The PDK used here is IHP SG13G2 with a modified .lib file: the timing, capacitance and power values were changed, while the .lef, .gds and wire RC files are unchanged. All results below are for the modified .lib, and differ from what the original PDK gives.

==> config.mk <==
export PLATFORM = ihp-sg13g2
export DESIGN_NAME = fpu_op_sequencer
export DESIGN_NICKNAME = d
export VERILOG_FILES = /design/src/rtl/fpu_pkg.sv /design/src/rtl/op_fifo.sv /design/src/rtl/fpu_op_sequencer.sv
export SDC_FILE = /design/constraint.sdc
export NUM_CORES = 1
export LEC_CHECK = 0
export CAP_MARGIN = 40
export CORE_AREA = 25 25 286 289
export DETAILED_ROUTE_END_ITERATION = 6
export DIE_AREA = 0 0 311 314
export DONT_BUFFER_PORTS = 1
export LIB_FILES = /design/modified/sg13g2_stdcell_typ_1p20V_25C.lib
export SLEW_MARGIN = 20
export SYNTH_ARGS = -nofsm -noshare
export SYNTH_HDL_FRONTEND = slang
export SYNTH_SLANG_ARGS = --single-unit
==> constraint.sdc <==
create_clock -name clock100KHz -period 1.1 [get_ports clock100KHz]
set_clock_uncertainty 0.1 [all_clocks]
set_input_delay 0.055 -clock clock100KHz [delete_from_list [all_inputs] [get_ports clock100KHz]]
set_output_delay 0.055 -clock clock100KHz [all_outputs]
set_load 0.03 [all_outputs]
==> src/rtl/fpu_pkg.sv <==
// Shared fpu definitions: operand format, status bit positions and the
// operand sequencer state encoding.
package fpu_pkg;

  localparam int FP_SIGN_BIT = 31;
  localparam int FP_EXP_W    = 6;
  localparam int FP_MAN_W    = 25;
  localparam int FP_BIAS     = 31;
  localparam int FP_W        = 1 + FP_EXP_W + FP_MAN_W;

  localparam int ST_INVALID   = 0;
  localparam int ST_DIVZERO   = 1;
  localparam int ST_OVERFLOW  = 2;
  localparam int ST_UNDERFLOW = 3;
  localparam int ST_W         = 4;

  typedef enum logic [1:0] {
    SEQ_IDLE,
    SEQ_DRIVE,
    SEQ_PRESENT
  } seq_state_e;

endpackage

==> src/rtl/op_fifo.sv <==
// Operand-pair FIFO: 64-bit {a,b} entries, power-of-two depth, head
// visible combinationally on dout.
module op_fifo #(
  parameter int DEPTH = 4
) (
  input  logic                     clk,
  input  logic                     rst_n,
  input  logic                     push,
  input  logic [63:0]              din,
  input  logic                     pop,
  output logic [63:0]              dout,
  output logic                     full,
  output logic                     empty,
  output logic [$clog2(DEPTH):0]   fill
);

  localparam int AW = $clog2(DEPTH);
  localparam int FW = AW + 1;

  logic [63:0]   mem [DEPTH];
  logic [AW-1:0] wr_q, rd_q;
  logic [FW-1:0] fill_q;

  always_ff @(posedge clk) begin
    if (push) mem[wr_q] <= din;
  end

  // Pointers wrap naturally because DEPTH is a power of two.
  always_ff @(posedge clk) begin
    if (!rst_n) begin
      wr_q   <= '0;
      rd_q   <= '0;
      fill_q <= '0;
    end else begin
      if (push) wr_q <= wr_q + 1'b1;
      if (pop)  rd_q <= rd_q + 1'b1;
      case ({push, pop})
        2'b10:   fill_q <= fill_q + 1'b1;
        2'b01:   fill_q <= fill_q - 1'b1;
        default: fill_q <= fill_q;
      endcase
    end
  end

  assign dout  = mem[rd_q];
  assign full  = (fill_q == FW'(DEPTH));
  assign empty = (fill_q == '0);
  assign fill  = fill_q;

endmodule

==> src/rtl/fpu_op_sequencer.sv <==
// Feeds buffered operand pairs to a combinational fpu one at a time, holds
// them for SETTLE_CYCLES, then presents the sampled result with a handshake.
module fpu_op_sequencer
  import fpu_pkg::*;
#(
  parameter int FIFO_DEPTH    = 4,
  parameter int SETTLE_CYCLES = 100
) (
  input  logic                        clock100KHz,
  input  logic                        reset,
  input  logic                        in_valid,
  output logic                        in_ready,
  input  logic [FP_W-1:0]             in_a,
  input  logic [FP_W-1:0]             in_b,
  output logic [FP_W-1:0]             op_A_out,
  output logic [FP_W-1:0]             op_B_out,
  input  logic [FP_W-1:0]             fpu_data_in,
  input  logic [ST_W-1:0]             fpu_status_in,
  output logic                        res_valid,
  input  logic                        res_ready,
  output logic [FP_W-1:0]             res_data,
  output logic [ST_W-1:0]             res_status,
  output logic [$clog2(FIFO_DEPTH):0] fill
);

  localparam int CW = $clog2(SETTLE_CYCLES);

  seq_state_e      state_q, state_d;
  logic [CW-1:0]   cnt_q, cnt_d;
  logic [FP_W-1:0] op_a_q, op_a_d, op_b_q, op_b_d;
  logic [FP_W-1:0] res_data_q, res_data_d;
  logic [ST_W-1:0] res_st_q, res_st_d;
  logic            res_vld_q, res_vld_d;

  logic            push, pop, full, empty;
  logic [63:0]     head;

  assign in_ready = reset & ~full;
  assign push     = in_valid & in_ready;

  op_fifo #(.DEPTH(FIFO_DEPTH)) u_fifo (
    .clk   (clock100KHz),
    .rst_n (reset),
    .push  (push),
    .din   ({in_a, in_b}),
    .pop   (pop),
    .dout  (head),
    .full  (full),
    .empty (empty),
    .fill  (fill)
  );

  always_ff @(posedge clock100KHz) begin
    if (!reset) begin
      state_q    <= SEQ_IDLE;
      cnt_q      <= '0;
      op_a_q     <= '0;
      op_b_q     <= '0;
      res_data_q <= '0;
      res_st_q   <= '0;
      res_vld_q  <= 1'b0;
    end else begin
      state_q    <= state_d;
      cnt_q      <= cnt_d;
      op_a_q     <= op_a_d;
      op_b_q     <= op_b_d;
      res_data_q <= res_data_d;
      res_st_q   <= res_st_d;
      res_vld_q  <= res_vld_d;
    end
  end

  // Operands stay on the fpu from the pop edge until the result is taken,
  // so the presented result always matches the visible operands.
  always_comb begin
    state_d    = state_q;
    cnt_d      = cnt_q;
    op_a_d     = op_a_q;
    op_b_d     = op_b_q;
    res_data_d = res_data_q;
    res_st_d   = res_st_q;
    res_vld_d  = res_vld_q;
    pop        = 1'b0;
    case (state_q)
      SEQ_IDLE: begin
        if (!empty) begin
          pop     = 1'b1;
          op_a_d  = head[63:32];
          op_b_d  = head[31:0];
          cnt_d   = CW'(SETTLE_CYCLES - 1);
          state_d = SEQ_DRIVE;
        end
      end
      SEQ_DRIVE: begin
        if (cnt_q == '0) begin
          res_data_d = fpu_data_in;
          res_st_d   = fpu_status_in;
          res_vld_d  = 1'b1;
          state_d    = SEQ_PRESENT;
        end else begin
          cnt_d = cnt_q - 1'b1;
        end
      end
      SEQ_PRESENT: begin
        if (res_ready) begin
          res_vld_d = 1'b0;
          state_d   = SEQ_IDLE;
        end
      end
      default: state_d = SEQ_IDLE;
    endcase
  end

  assign op_A_out   = op_a_q;
  assign op_B_out   = op_b_q;
  assign res_valid  = res_vld_q;
  assign res_data   = res_data_q;
  assign res_status = res_st_q;

endmodule
==> ihp-sg13g2_excerpts/config.mk <==
# From ihp-sg13g2/config.mk (excerpt)
# A value set with ?= is a default, which the design's own settings replace.
export DONT_USE_CELLS += \
sg13g2_lgcp_1 \
sg13g2_sighold \
sg13g2_slgcp_1 \
sg13g2_dfrbp_2
export MIN_ROUTING_LAYER    ?= Metal2
export MAX_ROUTING_LAYER    ?= Metal5
==> ihp-sg13g2_excerpts/tech.lef <==
# From ihp-sg13g2/lef/sg13g2_tech.lef (excerpt)
LAYER Metal2
  TYPE ROUTING ;
  DIRECTION VERTICAL ;
  PITCH 0.48 ;
  WIDTH 0.20 ;
END Metal2
LAYER Metal3
  TYPE ROUTING ;
  DIRECTION HORIZONTAL ;
  PITCH 0.42 ;
  WIDTH 0.20 ;
END Metal3
LAYER Metal4
  TYPE ROUTING ;
  DIRECTION VERTICAL ;
  PITCH 0.48 ;
  WIDTH 0.20 ;
END Metal4
LAYER Metal5
  TYPE ROUTING ;
  DIRECTION HORIZONTAL ;
  PITCH 0.42 ;
  WIDTH 0.20 ;
END Metal5
# From ihp-sg13g2/lef/sg13g2_stdcell.lef (excerpt)
SITE CoreSite
  CLASS CORE ;
  SIZE 0.48 BY 3.78 ;
END CoreSite
==> ihp-sg13g2_excerpts/setRC.tcl <==
# From ihp-sg13g2/setRC.tcl (excerpt)
# kohm/um and pF/um, for estimates until the routed wires are extracted.
set_layer_rc -layer Metal2 -resistance 2.53519E-03 -capacitance 1.69121E-04
set_layer_rc -layer Metal3 -resistance 1.54329E-03 -capacitance 1.82832E-04
set_layer_rc -layer Metal4 -resistance 6.31424E-04 -capacitance 1.66454E-04
set_layer_rc -layer Metal5 -resistance 6.84051E-04 -capacitance 8.57431E-05
set_wire_rc -signal -resistance 2.07259E-03 -capacitance 1.73072E-04
set_wire_rc -clock -resistance 2.48603E-03 -capacitance 1.44812E-04
==> ihp-sg13g2_excerpts/modified/cells.lib <==
/* Modified .lib (not the original IHP SG13G2 values) */
/* Excerpt of the modified library that the flow read. It holds, for a selection of cell families,
   the type with the most total area after synthesis. Some cells of the worst setup path after
   layout are included. Delay tables are given for some arcs of that path, cut to the rows and
   columns near its slews and loads. Where several tables fit an arc's edges, the slowest sets its
   delay; tables that set no delay on this path are left out. Further tables are examples, with
   their first few index points only. Everything else is left out. */
/* /design/modified/sg13g2_stdcell_typ_1p20V_25C.lib (modified) */
library (sg13g2_stdcell_typ_1p20V_25C) {
  delay_model : table_lookup;
  capacitive_load_unit (1,pf);
  leakage_power_unit : "1pW";
  time_unit : "1ns";
  voltage_unit : "1V";
  nom_voltage : 1.2;
  power_lut_template (POWER_7x7ds1) {
    variable_1 : input_transition_time;
    variable_2 : total_output_net_capacitance;
  }
  lu_table_template (TIMING_DELAY_7x7ds1) {
    variable_1 : input_net_transition;
    variable_2 : total_output_net_capacitance;
  }
  power_lut_template (passive_POWER_7x1ds1) {
    variable_1 : input_transition_time;
  }
  cell (sg13g2_a21oi_2) {
    area : 14.5152;
    pin (Y) {
      direction : "output";
      function : "!((A1*A2)+B1)";
      timing () {
        related_pin : "A1";
        timing_sense : negative_unate;
        timing_type : combinational;
        cell_fall (TIMING_DELAY_7x7ds1) {
          index_1 ("0.0186, 0.0966, 0.174");
          index_2 ("0.001, 0.0468, 0.078");
          values ( \
            "0.0321241, 0.11893, 0.176064", \
            "0.0567143, 0.156337, 0.213882", \
            "0.0717921, 0.189115, 0.249973" \
          );
        }
      }
    }
    pin (A1) {
      direction : "input";
      capacitance : 0.00540613;
    }
    pin (A2) {
      direction : "input";
      capacitance : 0.00565466;
    }
    pin (B1) {
      direction : "input";
      capacitance : 0.0052453;
    }
  }
  cell (sg13g2_a221oi_1) {
    area : 14.5152;
    cell_leakage_power : 121.549;
    pin (Y) {
      direction : "output";
      function : "!((A1*A2)+(B1*B2)+C1)";
    }
    pin (A1) {
      direction : "input";
      capacitance : 0.00275889;
    }
    pin (A2) {
      direction : "input";
      capacitance : 0.0027923;
    }
    pin (B1) {
      direction : "input";
      capacitance : 0.00271981;
    }
    pin (B2) {
      direction : "input";
      capacitance : 0.00280915;
    }
    pin (C1) {
      direction : "input";
      capacitance : 0.00265599;
    }
  }
  cell (sg13g2_and2_1) {
    area : 9.072;
    cell_leakage_power : 66.0528;
    pin (X) {
      direction : "output";
      function : "(A*B)";
      timing () {
        related_pin : "A";
        timing_sense : positive_unate;
        timing_type : combinational;
        cell_rise (TIMING_DELAY_7x7ds1) {
          index_1 ("0.0186, 0.0966, 0.174");
          index_2 ("0.001, 0.0234");
          values ( \
            "0.0583418, 0.118872", \
            "0.0866687, 0.148056", \
            "0.105258, 0.167372" \
          );
        }
      }
    }
    pin (A) {
      direction : "input";
      capacitance : 0.00205947;
    }
    pin (B) {
      direction : "input";
      capacitance : 0.00205426;
    }
  }
  cell (sg13g2_buf_1) {
    area : 7.2576;
    pin (X) {
      direction : "output";
      function : "A";
      timing () {
        related_pin : "A";
        timing_sense : positive_unate;
        timing_type : combinational;
        cell_rise (TIMING_DELAY_7x7ds1) {
          index_1 ("0.0186, 0.0966");
          index_2 ("0.001, 0.0234");
          values ( \
            "0.0387667, 0.0899457", \
            "0.06472, 0.116398" \
          );
        }
      }
    }
    pin (A) {
      direction : "input";
      capacitance : 0.00221812;
    }
  }
  cell (sg13g2_buf_8) {
    area : 23.5872;
    cell_leakage_power : 367.126;
    pin (X) {
      direction : "output";
      function : "A";
    }
    pin (A) {
      direction : "input";
      capacitance : 0.00839446;
    }
  }
  cell (sg13g2_dfrbpq_1) {
    area : 48.9888;
    cell_leakage_power : 398.202;
    pin (Q) {
      direction : "output";
      function : "IQ";
    }
    pin (CLK) {
      direction : "input";
      capacitance : 0.00265889;
      internal_power () {
        rise_power (passive_POWER_7x1ds1) {
          index_1 ("0.0186, 0.0966");
          values ( \
            "0.0223145, 0.0215342" \
          );
        }
      }
    }
    pin (D) {
      direction : "input";
      capacitance : 0.00136284;
    }
    pin (RESET_B) {
      direction : "input";
      capacitance : 0.00488319;
    }
    ff (IQ,IQN) {
      clear : "RESET_B'";
      clocked_on : "CLK";
      next_state : "D";
    }
  }
  cell (sg13g2_dfrbpq_2) {
    area : 50.8032;
    pin (Q) {
      direction : "output";
      function : "IQ";
      timing () {
        related_pin : "CLK";
        timing_sense : non_unate;
        timing_type : rising_edge;
        cell_fall (TIMING_DELAY_7x7ds1) {
          index_1 ("0.0186, 0.0966");
          index_2 ("0.001, 0.0468, 0.078");
          values ( \
            "0.121761, 0.167293, 0.192886", \
            "0.149192, 0.194672, 0.220293" \
          );
        }
      }
    }
    pin (CLK) {
      direction : "input";
      capacitance : 0.0026679;
    }
    pin (D) {
      direction : "input";
      capacitance : 0.00136635;
    }
    pin (RESET_B) {
      direction : "input";
      capacitance : 0.00492549;
    }
    ff (IQ,IQN) {
      clear : "RESET_B'";
      clocked_on : "CLK";
      next_state : "D";
    }
  }
  cell (sg13g2_inv_1) {
    area : 5.4432;
    cell_leakage_power : 39.692;
    pin (Y) {
      direction : "output";
      function : "!(A)";
      timing () {
        related_pin : "A";
        timing_sense : negative_unate;
        timing_type : combinational;
        cell_rise (TIMING_DELAY_7x7ds1) {
          index_1 ("0.0186, 0.0966");
          index_2 ("0.001, 0.0234, 0.039");
          values ( \
            "0.0143953, 0.0594278, 0.0896959", \
            "0.0278834, 0.0891653, 0.120639" \
          );
        }
      }
    }
    pin (A) {
      direction : "input";
      capacitance : 0.00203589;
    }
  }
  cell (sg13g2_mux2_1) {
    area : 18.144;
    cell_leakage_power : 103.462;
    pin (X) {
      direction : "output";
      function : "(!S*A0)+(S*A1)";
      timing () {
        related_pin : "S";
        timing_sense : negative_unate;
        timing_type : combinational;
        when : "(A0 * !A1)";
        cell_fall (TIMING_DELAY_7x7ds1) {
          index_1 ("0.0186, 0.0966");
          index_2 ("0.001, 0.0234");
          values ( \
            "0.153854, 0.227199", \
            "0.190911, 0.264177" \
          );
        }
      }
      internal_power () {
        related_pin : "S";
        rise_power (POWER_7x7ds1) {
          index_1 ("0.0186, 0.0966, 0.174");
          index_2 ("0.001, 0.0234, 0.039");
          values ( \
            "0.0103475, 0.0107814, 0.0108128", \
            "0.0102434, 0.0106553, 0.0107218", \
            "0.0102078, 0.010539, 0.0106092" \
          );
        }
      }
    }
    pin (A0) {
      direction : "input";
      capacitance : 0.00283616;
    }
    pin (A1) {
      direction : "input";
      capacitance : 0.0029423;
    }
    pin (S) {
      direction : "input";
      capacitance : 0.00515132;
    }
  }
  cell (sg13g2_nand2_1) {
    area : 7.2576;
    cell_leakage_power : 35.7481;
    pin (Y) {
      direction : "output";
      function : "!(A*B)";
    }
    pin (A) {
      direction : "input";
      capacitance : 0.0023376;
    }
    pin (B) {
      direction : "input";
      capacitance : 0.00241228;
    }
  }
  cell (sg13g2_nand3b_1) {
    area : 12.7008;
    pin (Y) {
      direction : "output";
      function : "!(!A_N*B*C)";
      timing () {
        related_pin : "B";
        timing_sense : negative_unate;
        timing_type : combinational;
        cell_rise (TIMING_DELAY_7x7ds1) {
          index_1 ("0.0186, 0.0966, 0.174");
          index_2 ("0.001, 0.0234");
          values ( \
            "0.0329693, 0.105367", \
            "0.064452, 0.15437", \
            "0.0816853, 0.193812" \
          );
        }
      }
    }
    pin (A_N) {
      direction : "input";
      capacitance : 0.00180027;
    }
    pin (B) {
      direction : "input";
      capacitance : 0.0024082;
    }
    pin (C) {
      direction : "input";
      capacitance : 0.00242177;
    }
  }
  cell (sg13g2_nor2_1) {
    area : 7.2576;
    cell_leakage_power : 53.071;
    pin (Y) {
      direction : "output";
      function : "!(A+B)";
    }
    pin (A) {
      direction : "input";
      capacitance : 0.00304068;
    }
    pin (B) {
      direction : "input";
      capacitance : 0.00291906;
    }
  }
  cell (sg13g2_nor2_2) {
    area : 10.8864;
    pin (Y) {
      direction : "output";
      function : "!(A+B)";
      timing () {
        related_pin : "A";
        timing_sense : negative_unate;
        timing_type : combinational;
        cell_rise (TIMING_DELAY_7x7ds1) {
          index_1 ("0.0186, 0.0966");
          index_2 ("0.001, 0.0234");
          values ( \
            "0.0397885, 0.107265", \
            "0.0633554, 0.138267" \
          );
        }
      }
    }
    pin (A) {
      direction : "input";
      capacitance : 0.00580332;
    }
    pin (B) {
      direction : "input";
      capacitance : 0.00560432;
    }
  }
  cell (sg13g2_o21ai_1) {
    area : 9.072;
    cell_leakage_power : 89.9144;
    pin (Y) {
      direction : "output";
      function : "!((A1+A2)*B1)";
      timing () {
        related_pin : "A1";
        timing_sense : negative_unate;
        timing_type : combinational;
        cell_rise (TIMING_DELAY_7x7ds1) {
          index_1 ("0.0186, 0.0966, 0.174");
          index_2 ("0.001, 0.0234");
          values ( \
            "0.0541416, 0.181138", \
            "0.0772321, 0.207386", \
            "0.092246, 0.22985" \
          );
        }
      }
      internal_power () {
        related_pin : "B1";
        rise_power (POWER_7x7ds1) {
          index_1 ("0.0186, 0.0966");
          index_2 ("0.001, 0.0234, 0.039");
          values ( \
            "0.00217494, 0.00283448, 0.00282469", \
            "0.00197797, 0.00253137, 0.00258141" \
          );
        }
      }
    }
    pin (A1) {
      direction : "input";
      capacitance : 0.00232637;
    }
    pin (A2) {
      direction : "input";
      capacitance : 0.00230501;
    }
    pin (B1) {
      direction : "input";
      capacitance : 0.00221464;
    }
  }
  cell (sg13g2_or3_1) {
    area : 12.7008;
    cell_leakage_power : 85.3461;
    pin (X) {
      direction : "output";
      function : "(A+B+C)";
      timing () {
        related_pin : "A";
        timing_sense : positive_unate;
        timing_type : combinational;
        cell_rise (TIMING_DELAY_7x7ds1) {
          index_1 ("0.0186, 0.0966");
          index_2 ("0.001, 0.0234");
          values ( \
            "0.0497084, 0.101792", \
            "0.0811903, 0.133577" \
          );
        }
      }
    }
    pin (A) {
      direction : "input";
      capacitance : 0.00262017;
    }
    pin (B) {
      direction : "input";
      capacitance : 0.00255291;
    }
    pin (C) {
      direction : "input";
      capacitance : 0.00242711;
    }
  }
  cell (sg13g2_tiehi) {
    area : 7.2576;
    cell_leakage_power : 42.3883;
    pin (L_HI) {
      direction : "output";
      function : "1";
    }
  }
  cell (sg13g2_xnor2_1) {
    area : 14.5152;
    cell_leakage_power : 105.174;
    pin (Y) {
      direction : "output";
      function : "!(A^B)";
      timing () {
        related_pin : "A";
        timing_sense : non_unate;
        timing_type : combinational;
        cell_rise (TIMING_DELAY_7x7ds1) {
          index_1 ("0.0186, 0.0966, 0.174");
          index_2 ("0.001, 0.0234, 0.039");
          values ( \
            "0.0489565, 0.167773, 0.248712", \
            "0.073744, 0.196725, 0.277991", \
            "0.0891425, 0.22173, 0.303699" \
          );
        }
      }
    }
    pin (A) {
      direction : "input";
      capacitance : 0.00455365;
    }
    pin (B) {
      direction : "input";
      capacitance : 0.00412153;
    }
  }
}
# results with the modified .lib
== Yosys cells after proc, flatten, opt, wreduce, memory -nomap -nowiden ==
Memories as Yosys holds them, arrays and structs flattened. A register that Yosys moved wholly into a read port is not among the register bits.
Index checks and enable logic that the tools add are counted.

* Bitwise logic cells: 4
* Reduce and logical (&&, ||, !) cells: 12
* Equal/unequal tests: 9
* Mux-type cells: 15
* $add $sub $neg: 5

{| class="wikitable"
|+ Operator list
! operator !! number
|-
| $mux 7 || 2
|-
| $pmux 7 s2 || 1
|-
| $reduce_and 3->1 || 3
|-
| $ne 2x2->1 const B || 4
|-
| $logic_not 7->1 || 1
|-
| $sub 7x1->7 const B || 1
|-
| $mux 1 || 6
|-
| $mux 2 || 3
|-
| $pmux 2 s3 || 1
|-
| $pmux 3 s2 || 1
|-
| $reduce_bool 2->1 || 3
|-
| $add 2x1->2 const B || 2
|-
| $eq 2x1->1 const B || 2
|-
| $eq 2x2->1 const B || 2
|-
| $reduce_and 2->1 || 2
|-
| $add 3x1->3 const B || 1
|-
| $eq 3x3->1 const B || 1
|-
| $logic_not 3->1 || 1
|-
| $sub 3x1->3 const B || 1
|-
| $and 1x1->1 || 2
|-
| $logic_not 2->1 || 1
|-
| $not 1->1 || 2
|-
| $pmux 1 s2 || 1
|-
| $logic_not 1->1 || 1
|}

* RAM bits: 256
* Memories kept: 1
* Bits of input ports: 104
* Word-level logic and storage cells: 54
* Bits in registers: 53
* Output and inout bits: 105

{| class="wikitable"
|+ Memory list
! memory !! depth !! width !! read ports !! clocked after Yosys merged registers in !! wr ports !! line !! source
|-
| u_fifo.mem || 4 || 64 || 1 || 1 || 1 || op_fifo.sv:20 || <nowiki>logic [63:0] mem [DEPTH];</nowiki>
|}

== Logic depth before layout (Yosys ltp) ==
* Depth after elaboration: 6
* Depth in mapped cells: 8
* Gate-level depth less buffers: 4

== Cells and area by module ==
Synthesis repeated with hierarchy kept, for this count alone.

* Cells, all modules: 1,136
* Area total of the unflattened synthesis: 31,173.1 um^2

{| class="wikitable"
|+ By module, submodules not included
! module !! seq. area each (um^2) !! cells an instance !! area each (um^2) !! times used
|-
| op_fifo || 12,982.0 || 665 || 21,914.3 || 1
|-
| fpu_op_sequencer || 5,388.8 || 471 || 9,258.8 || 1
|}

== Worst setup path after synthesis ==
Ideal clock, no wire load.

* Path type: reg-to-reg
* Start point: register u_fifo.fill_q[0] (netlist: u_fifo.fill[0])
* End point: memory u_fifo.mem[1][10]
* Data required time: 910 ps
* Setup time: 90 ps
* Cell stages (with the launch flop): 8
* Clock period less this slack: 1,025 ps
* Slack: 75 ps
* Data arrival time: 835 ps
* Path buffers: 3
* Cell sequence: dfrbpq_1 buf_8 nor2_2 a21oi_2 nor2b_2 buf_8 buf_16 mux2_1

* Longest elaborated chain between the ends: 6

{| class="wikitable"
|+ RTL lines
! element !! line !! source
|-
| start, declared || op_fifo.sv:22 || <nowiki>logic [FW-1:0] fill_q;</nowiki>
|-
| start signal, assigned || op_fifo.sv:38 || <nowiki>2'b10: fill_q <= fill_q + 1'b1;</nowiki>
|-
| start signal, assigned || op_fifo.sv:39 || <nowiki>2'b01: fill_q <= fill_q - 1'b1;</nowiki>
|-
| start signal, assigned || op_fifo.sv:40 || <nowiki>default: fill_q <= fill_q;</nowiki>
|-
| $eq 3x3->1 || op_fifo.sv:46 || <nowiki>assign full = (fill_q == FW'(DEPTH));</nowiki>
|-
| $not 1->1 || fpu_op_sequencer.sv:38 || <nowiki>assign in_ready = reset & ~full;</nowiki>
|-
| $and 1x1->1 || fpu_op_sequencer.sv:38 ||
|-
| $and 1x1->1 || fpu_op_sequencer.sv:39 || <nowiki>assign push = in_valid & in_ready;</nowiki>
|-
| $mux 1 || op_fifo.sv:25 || <nowiki>if (push) mem[wr_q] <= din;</nowiki>
|-
| $mux 1 (implied by the code) || op_fifo.sv:25 ||
|-
| end, declared || op_fifo.sv:20 ||
|}

No other way between the ends.

== Worst setup path in the final report ==
* Start point: register u_fifo.fill_q[1] (netlist: u_fifo.fill[1])
* End point: memory u_fifo.mem[2][61]

Same word-level chain as after synthesis.

== Cells and area after synthesis, for the excerpt's cell types ==
{| class="wikitable"
|+ Cells by type
! cell !! number !! area (um^2)
|-
| dfrbpq_1 || 373 || 18,272.8
|-
| mux2_1 || 257 || 4,663.0
|-
| o21ai_1 || 112 || 1,016.1
|-
| nand2_1 || 111 || 805.6
|-
| buf_8 || 28 || 660.4
|-
| inv_1 || 71 || 386.5
|-
| buf_1 || 24 || 174.2
|-
| nor2_1 || 15 || 108.9
|-
| a221oi_1 || 4 || 58.1
|-
| xnor2_1 || 3 || 43.5
|-
| a21oi_2 || 2 || 29.0
|-
| or3_1 || 2 || 25.4
|-
| and2_1 || 2 || 18.1
|-
| nand3b_1 || 1 || 12.7
|-
| nor2_2 || 1 || 10.9
|-
| tiehi || 1 || 7.3
|-
| other types (20) || 164 || 3,942.7
|-
| total || 1,171 || 30,235.1
|}

== Slew, load and delay along the final worst setup path ==
Extracted parasitics: loads include the wires, and delays are computed at the effective capacitance, not at the whole load.

* Path type: reg-to-reg
* Launch clock arrival: 0.2463 ns

{| class="wikitable"
|+ Arcs
! cell !! timing arc !! edges !! input wire delay (ns) !! slew at the input (ns) !! fanout !! load capacitance (pF) !! arc delay (ns) !! output arrival (ns)
|-
| dfrbpq_2 || CLK -> Q || rise -> fall || 0.0000 || 0.0201 || 2 || 0.0171 || 0.1382 || 0.3845
|-
| nor2_2 || A -> Y || fall -> rise || 0.0000 || 0.0284 || 3 || 0.0181 || 0.0948 || 0.4793
|-
| a21oi_2 || A1 -> Y || rise -> fall || 0.0002 || 0.0910 || 3 || 0.0111 || 0.0766 || 0.5561
|-
| nand3b_1 || B -> Y || fall -> rise || 0.0001 || 0.0540 || 2 || 0.0070 || 0.0686 || 0.6248
|-
| buf_1 || A -> X || rise -> rise || 0.0000 || 0.0625 || 1 || 0.0051 || 0.0627 || 0.6876
|-
| buf_4 || A -> X || rise -> rise || 0.0000 || 0.0245 || 7 || 0.0591 || 0.0935 || 0.7811
|-
| buf_4 || A -> X || rise -> rise || 0.0016 || 0.0576 || 8 || 0.0699 || 0.1142 || 0.8970
|-
| mux2_1 || S -> X || rise -> fall || 0.0022 || 0.0665 || 1 || 0.0056 || 0.1916 || 1.0908
|}

* Data arrival time: 1.0908 ns
* Data required time: 1.1519 ns
* Slack: 0.0611 ns

# results with the modified .lib
==> run_results.csv <==
group,metric,value,unit
global_routing,grt_pass1_wl,81300,µm
run,maxCapViolations,0,
cells_and_area,design_area,0.0378,mm²
global_routing,antenna_found_initial,0,
synth,ys_ff_latch,373,
pwr,p_sw_share,12.2,%
worst_setup_path,reg2reg_slack,0.06,ns
synth,synth_warnings,1,
worst_setup_path,critical_path_class,"flip-flop to flip-flop",
worst_setup_path,crit_arrival,1.09,ns
global_routing,overflow,0,
timing,hold-worst-slack,-0.207,ns
timing,setup_viol,0,
synth,synth_commonest_cells,"dfrbpq_1 (373), mux2_1 (257), o21ai_1 (112), nand2_1 (111), inv_1 (71)",
pwr,clkPwrFrac,17.2,%
route,first_pass_iters,4,
synth,synthXorXnorAreaFrac,0.240,%
cts,numCtsBuffers,56,
synth,yosys.area.top_type_share,60.4,%
worst_setup_path,endpoint_kind,"flip-flop",
cts,holdBufCountCts,143,
pwr,comb_power_share,10.5,%
global_routing,grt_pass1_vias,10810,
pwr,power.leakage,1.54,µW
floorplan,start_util,44.6,%
worst_hold_path,hold_class,"input pin to flip-flop",
timing,worst_pin_slew,0.205,ns
worst_setup_path,cp-endpoint,"u_fifo.mem[2][61]$_DFFE_PP_",
cells_and_area,drive_gt1_share,9.10,%
cts,clk_root_buffer_cell,"buf_8",
timing,relSlewSlack,91.8,%
cells_and_area,layout.nets,1896,
floorplan,io_pins,209,
pwr,switchingPower,7880,µW
route,dr.first_iter.drc_count,450,
worst_setup_path,worstSetupStartpoint,"u_fifo.fill[1]$_SDFFE_PN0P_",
synth,netlist_instances,1171,
cts,cts.sinks,373,
worst_setup_path,r2r-end,"u_fifo.mem[2][61]$_DFFE_PP_",
worst_setup_path,r2r_cells,7,
global_routing,grt_max_degree,84,
synth,avgSynthCellArea,25.8,µm²
placed_design,dp_slack,-0.00816,ns
pwr,internal-power,56500,µW
floorplan,core,0.0679,mm²
synth,synth_cell_types,36,
synth,yosysMostFrequentCell,"dfrbpq_1",
outcome,violations,"negative hold slack",
cells_and_area,final_cells,1792,
timing,slew_viol_final,0,
floorplan,num_rows,69,
cts,clockBufferDepth,3,
route,postRouteAntennaNets,0,
synth,synth_compound_area_share,3.88,%
route,num_vias,9951,
synth,synth_area,0.0302,mm²
floorplan,dieWidth,311,µm
pwr,ir_drop,19000,µV
synth,synthTopCellsByArea,"dfrbpq_1 (60%), mux2_1 (15%), mux4_1 (8.1%)",
synth,synthMuxAreaShare,23.5,%
cells_and_area,finalCoreUtilization,55.7,%
timing,period_needed,1.04,ns
synth,synthFlopType,"dfrbpq_1",
timing,timing.fmax,963,MHz
cells_and_area,register_area,0.0183,mm²
placed_design,dp_cells,1583,
floorplan,die_h,314,µm
route,wl,53900,µm
synth,yosysTopAreaCell,"dfrbpq_1",
worst_setup_path,start_kind,"flip-flop",
timing,setup_slack,0.0611,ns
timing,finalHoldViolCount,60,
pwr,p_per_area,1700,mW/mm²
cells_and_area,fillers,3321,
worst_setup_path,r2r_start,"u_fifo.fill[1]$_SDFFE_PN0P_",
pwr,power.total,64400,µW
cts,clock_latency,0.25,ns
placed_design,port_buffers,0,
route,routedWlPerCell,30.1,µm
worst_hold_path,hold_path.startpoint,"reset",
cells_and_area,multi_input_area,0.00994,mm²
global_routing,grt.total_usage,7.16,%
worst_setup_path,crit_required,1.15,ns
timing,min_period_over_period,94.4,%
pwr,p_seq_share,72.3,%
synth,synth_comb_area_leader,"multiplexers",
timing,rsz0062_at_grt,"yes",
worst_setup_path,crit_fanout,8,
synth,yosys.area_share.simple,5.19,%
outcome,outcome,"complete, but fails checks",
placed_design,place_area,0.0328,mm²
cells_and_area,area_growth,25.1,%
cts,htreeDepth,3,
cts,cts_tree,"done",
route,avgViaCountPerCell,5.55,
cells_and_area,antennaDiodeCount,0,
timing,drv_fanout,0,
placed_design,gp_congestion,0.527,
route,drc,0,
cts,clk_pin_slew,0.02,ns
floorplan,dieArea,0.0977,mm²
floorplan,nWellTaps,0,
synth,ys_seq_area_share,60.4,%
placed_design,dp_hpwl,39000,µm
==> cells in the final DEF (no fill, tap or decap) <==
cell,netlist,final
a21o_1,1,1
a21oi_1,5,5
a21oi_2,2,2
a221oi_1,4,4
a22oi_1,1,1
and2_1,2,2
buf_1,24,45
buf_16,13,49
buf_2,6,25
buf_4,12,29
buf_8,28,41
dfrbpq_1,373,369
dfrbpq_2,0,4
dlygate4sd2_1,0,1
dlygate4sd3_1,0,142
inv_1,71,71
mux2_1,257,257
mux4_1,64,64
nand2_1,111,104
nand2_2,1,8
nand2b_1,1,1
nand3_1,45,45
nand3b_1,1,1
nand4_1,2,2
nor2_1,15,15
nor2_2,1,1
nor2b_1,2,2
nor2b_2,1,1
nor3_1,2,2
nor3_2,2,2
nor4_1,1,1
nor4_2,1,1
o21ai_1,112,112
or2_1,1,1
or3_1,2,2
or4_1,1,1
tiehi,1,373
xnor2_1,3,3
xor2_1,2,2
==> area by class of cell <==
cell class | instances | area share, %
Clock buffer | 58 | 6.38
Inverter | 71 | 1.02
Multi-Input combinational cell | 643 | 26.3
Sequential cell | 373 | 48.3
Tie cell | 373 | 7.16
Timing Repair Buffer | 274 | 10.8
==> state kept, by name, indices dropped and copies added (netlist names) <==
register and flops:
cnt_q 7, op_A_out 32, op_B_out 32, res_data 32
res_status 4, res_valid 1, state_q 2, u_fifo.fill 3
u_fifo.mem 256, u_fifo.rd_q 2, u_fifo.wr_q 2
==> power groups by stage <==
stage / sequential (µW) / clock, µW / combinational (µW)
5_1_grt: 46800 / 11700 / 7310
2_1_floorplan: 46300 / 0 / 5350
3_5_place_dp: 46900 / 0 / 6240
6_report: 46600 / 11100 / 6750
4_1_cts: 46600 / 11300 / 6700
3_3_place_gp: 46800 / 0 / 6180
==> per-stage QoR <==
stage          hold WS (ns)  setup TNS, ns
2_1_floorplan        0.0397              0
3_3_place_gp         0.0429          -1.03
3_5_place_dp         0.0439       -0.00973
4_1_cts              -0.217              0
5_1_grt              -0.210        -0.0709
6_report             -0.207              0
==> worst min-delay path by stage <==
| stage | endpoint | cells past startpoint |
|---|---|---|
| after CTS | state_q[1]$_SDFFE_PN0P_ | 1 |
| after detailed placement | res_status[0]$_SDFFE_PN0P_ | 2 |
| after floorplan | res_data[0]$_SDFFE_PN0P_ | 2 |
| after global placement | res_data[31]$_SDFFE_PN0P_ | 2 |
| after global routing | res_status[2]$_SDFFE_PN0P_ | 2 |
| final | state_q[1]$_SDFFE_PN0P_ | 1 |
==> cells by family after synthesis <==
logic type	after synthesis
buffers and inverters	154
xor gates and xnor gates	5
AOI/OAI and AO/OA	125
other	1
muxes	321
and+or+nand+nor	192
DFF	373
==> worst max-delay path, stage by stage (launching register included) <==
cell and delay, ns:
dfrbpq_2 0.14, nor2_2 0.09, a21oi_2 0.08, nand3b_1 0.07, buf_1 0.06, buf_4 0.09, buf_4 0.11, mux2_1 0.19
==> metal layers <==
metal / GRT usage, % / wire length [µm] / vias to the layer above
Metal2: 18.1 / 30200 / 4511
Metal3: 11.2 / 23300 / 86
Metal4: 0 / 410 / 0
Metal5: 0 / 0 / -
Metal1: - / - / 5354
==> what timing repair did <==
item	in CTS	in global routing
setup buffers	2	6
gates resized for setup	4	37
endpoints found under the hold margin	309	43
pin swaps	0	5
endpoints found under the setup margin	41	203
(Power assumes the default switching activity.)
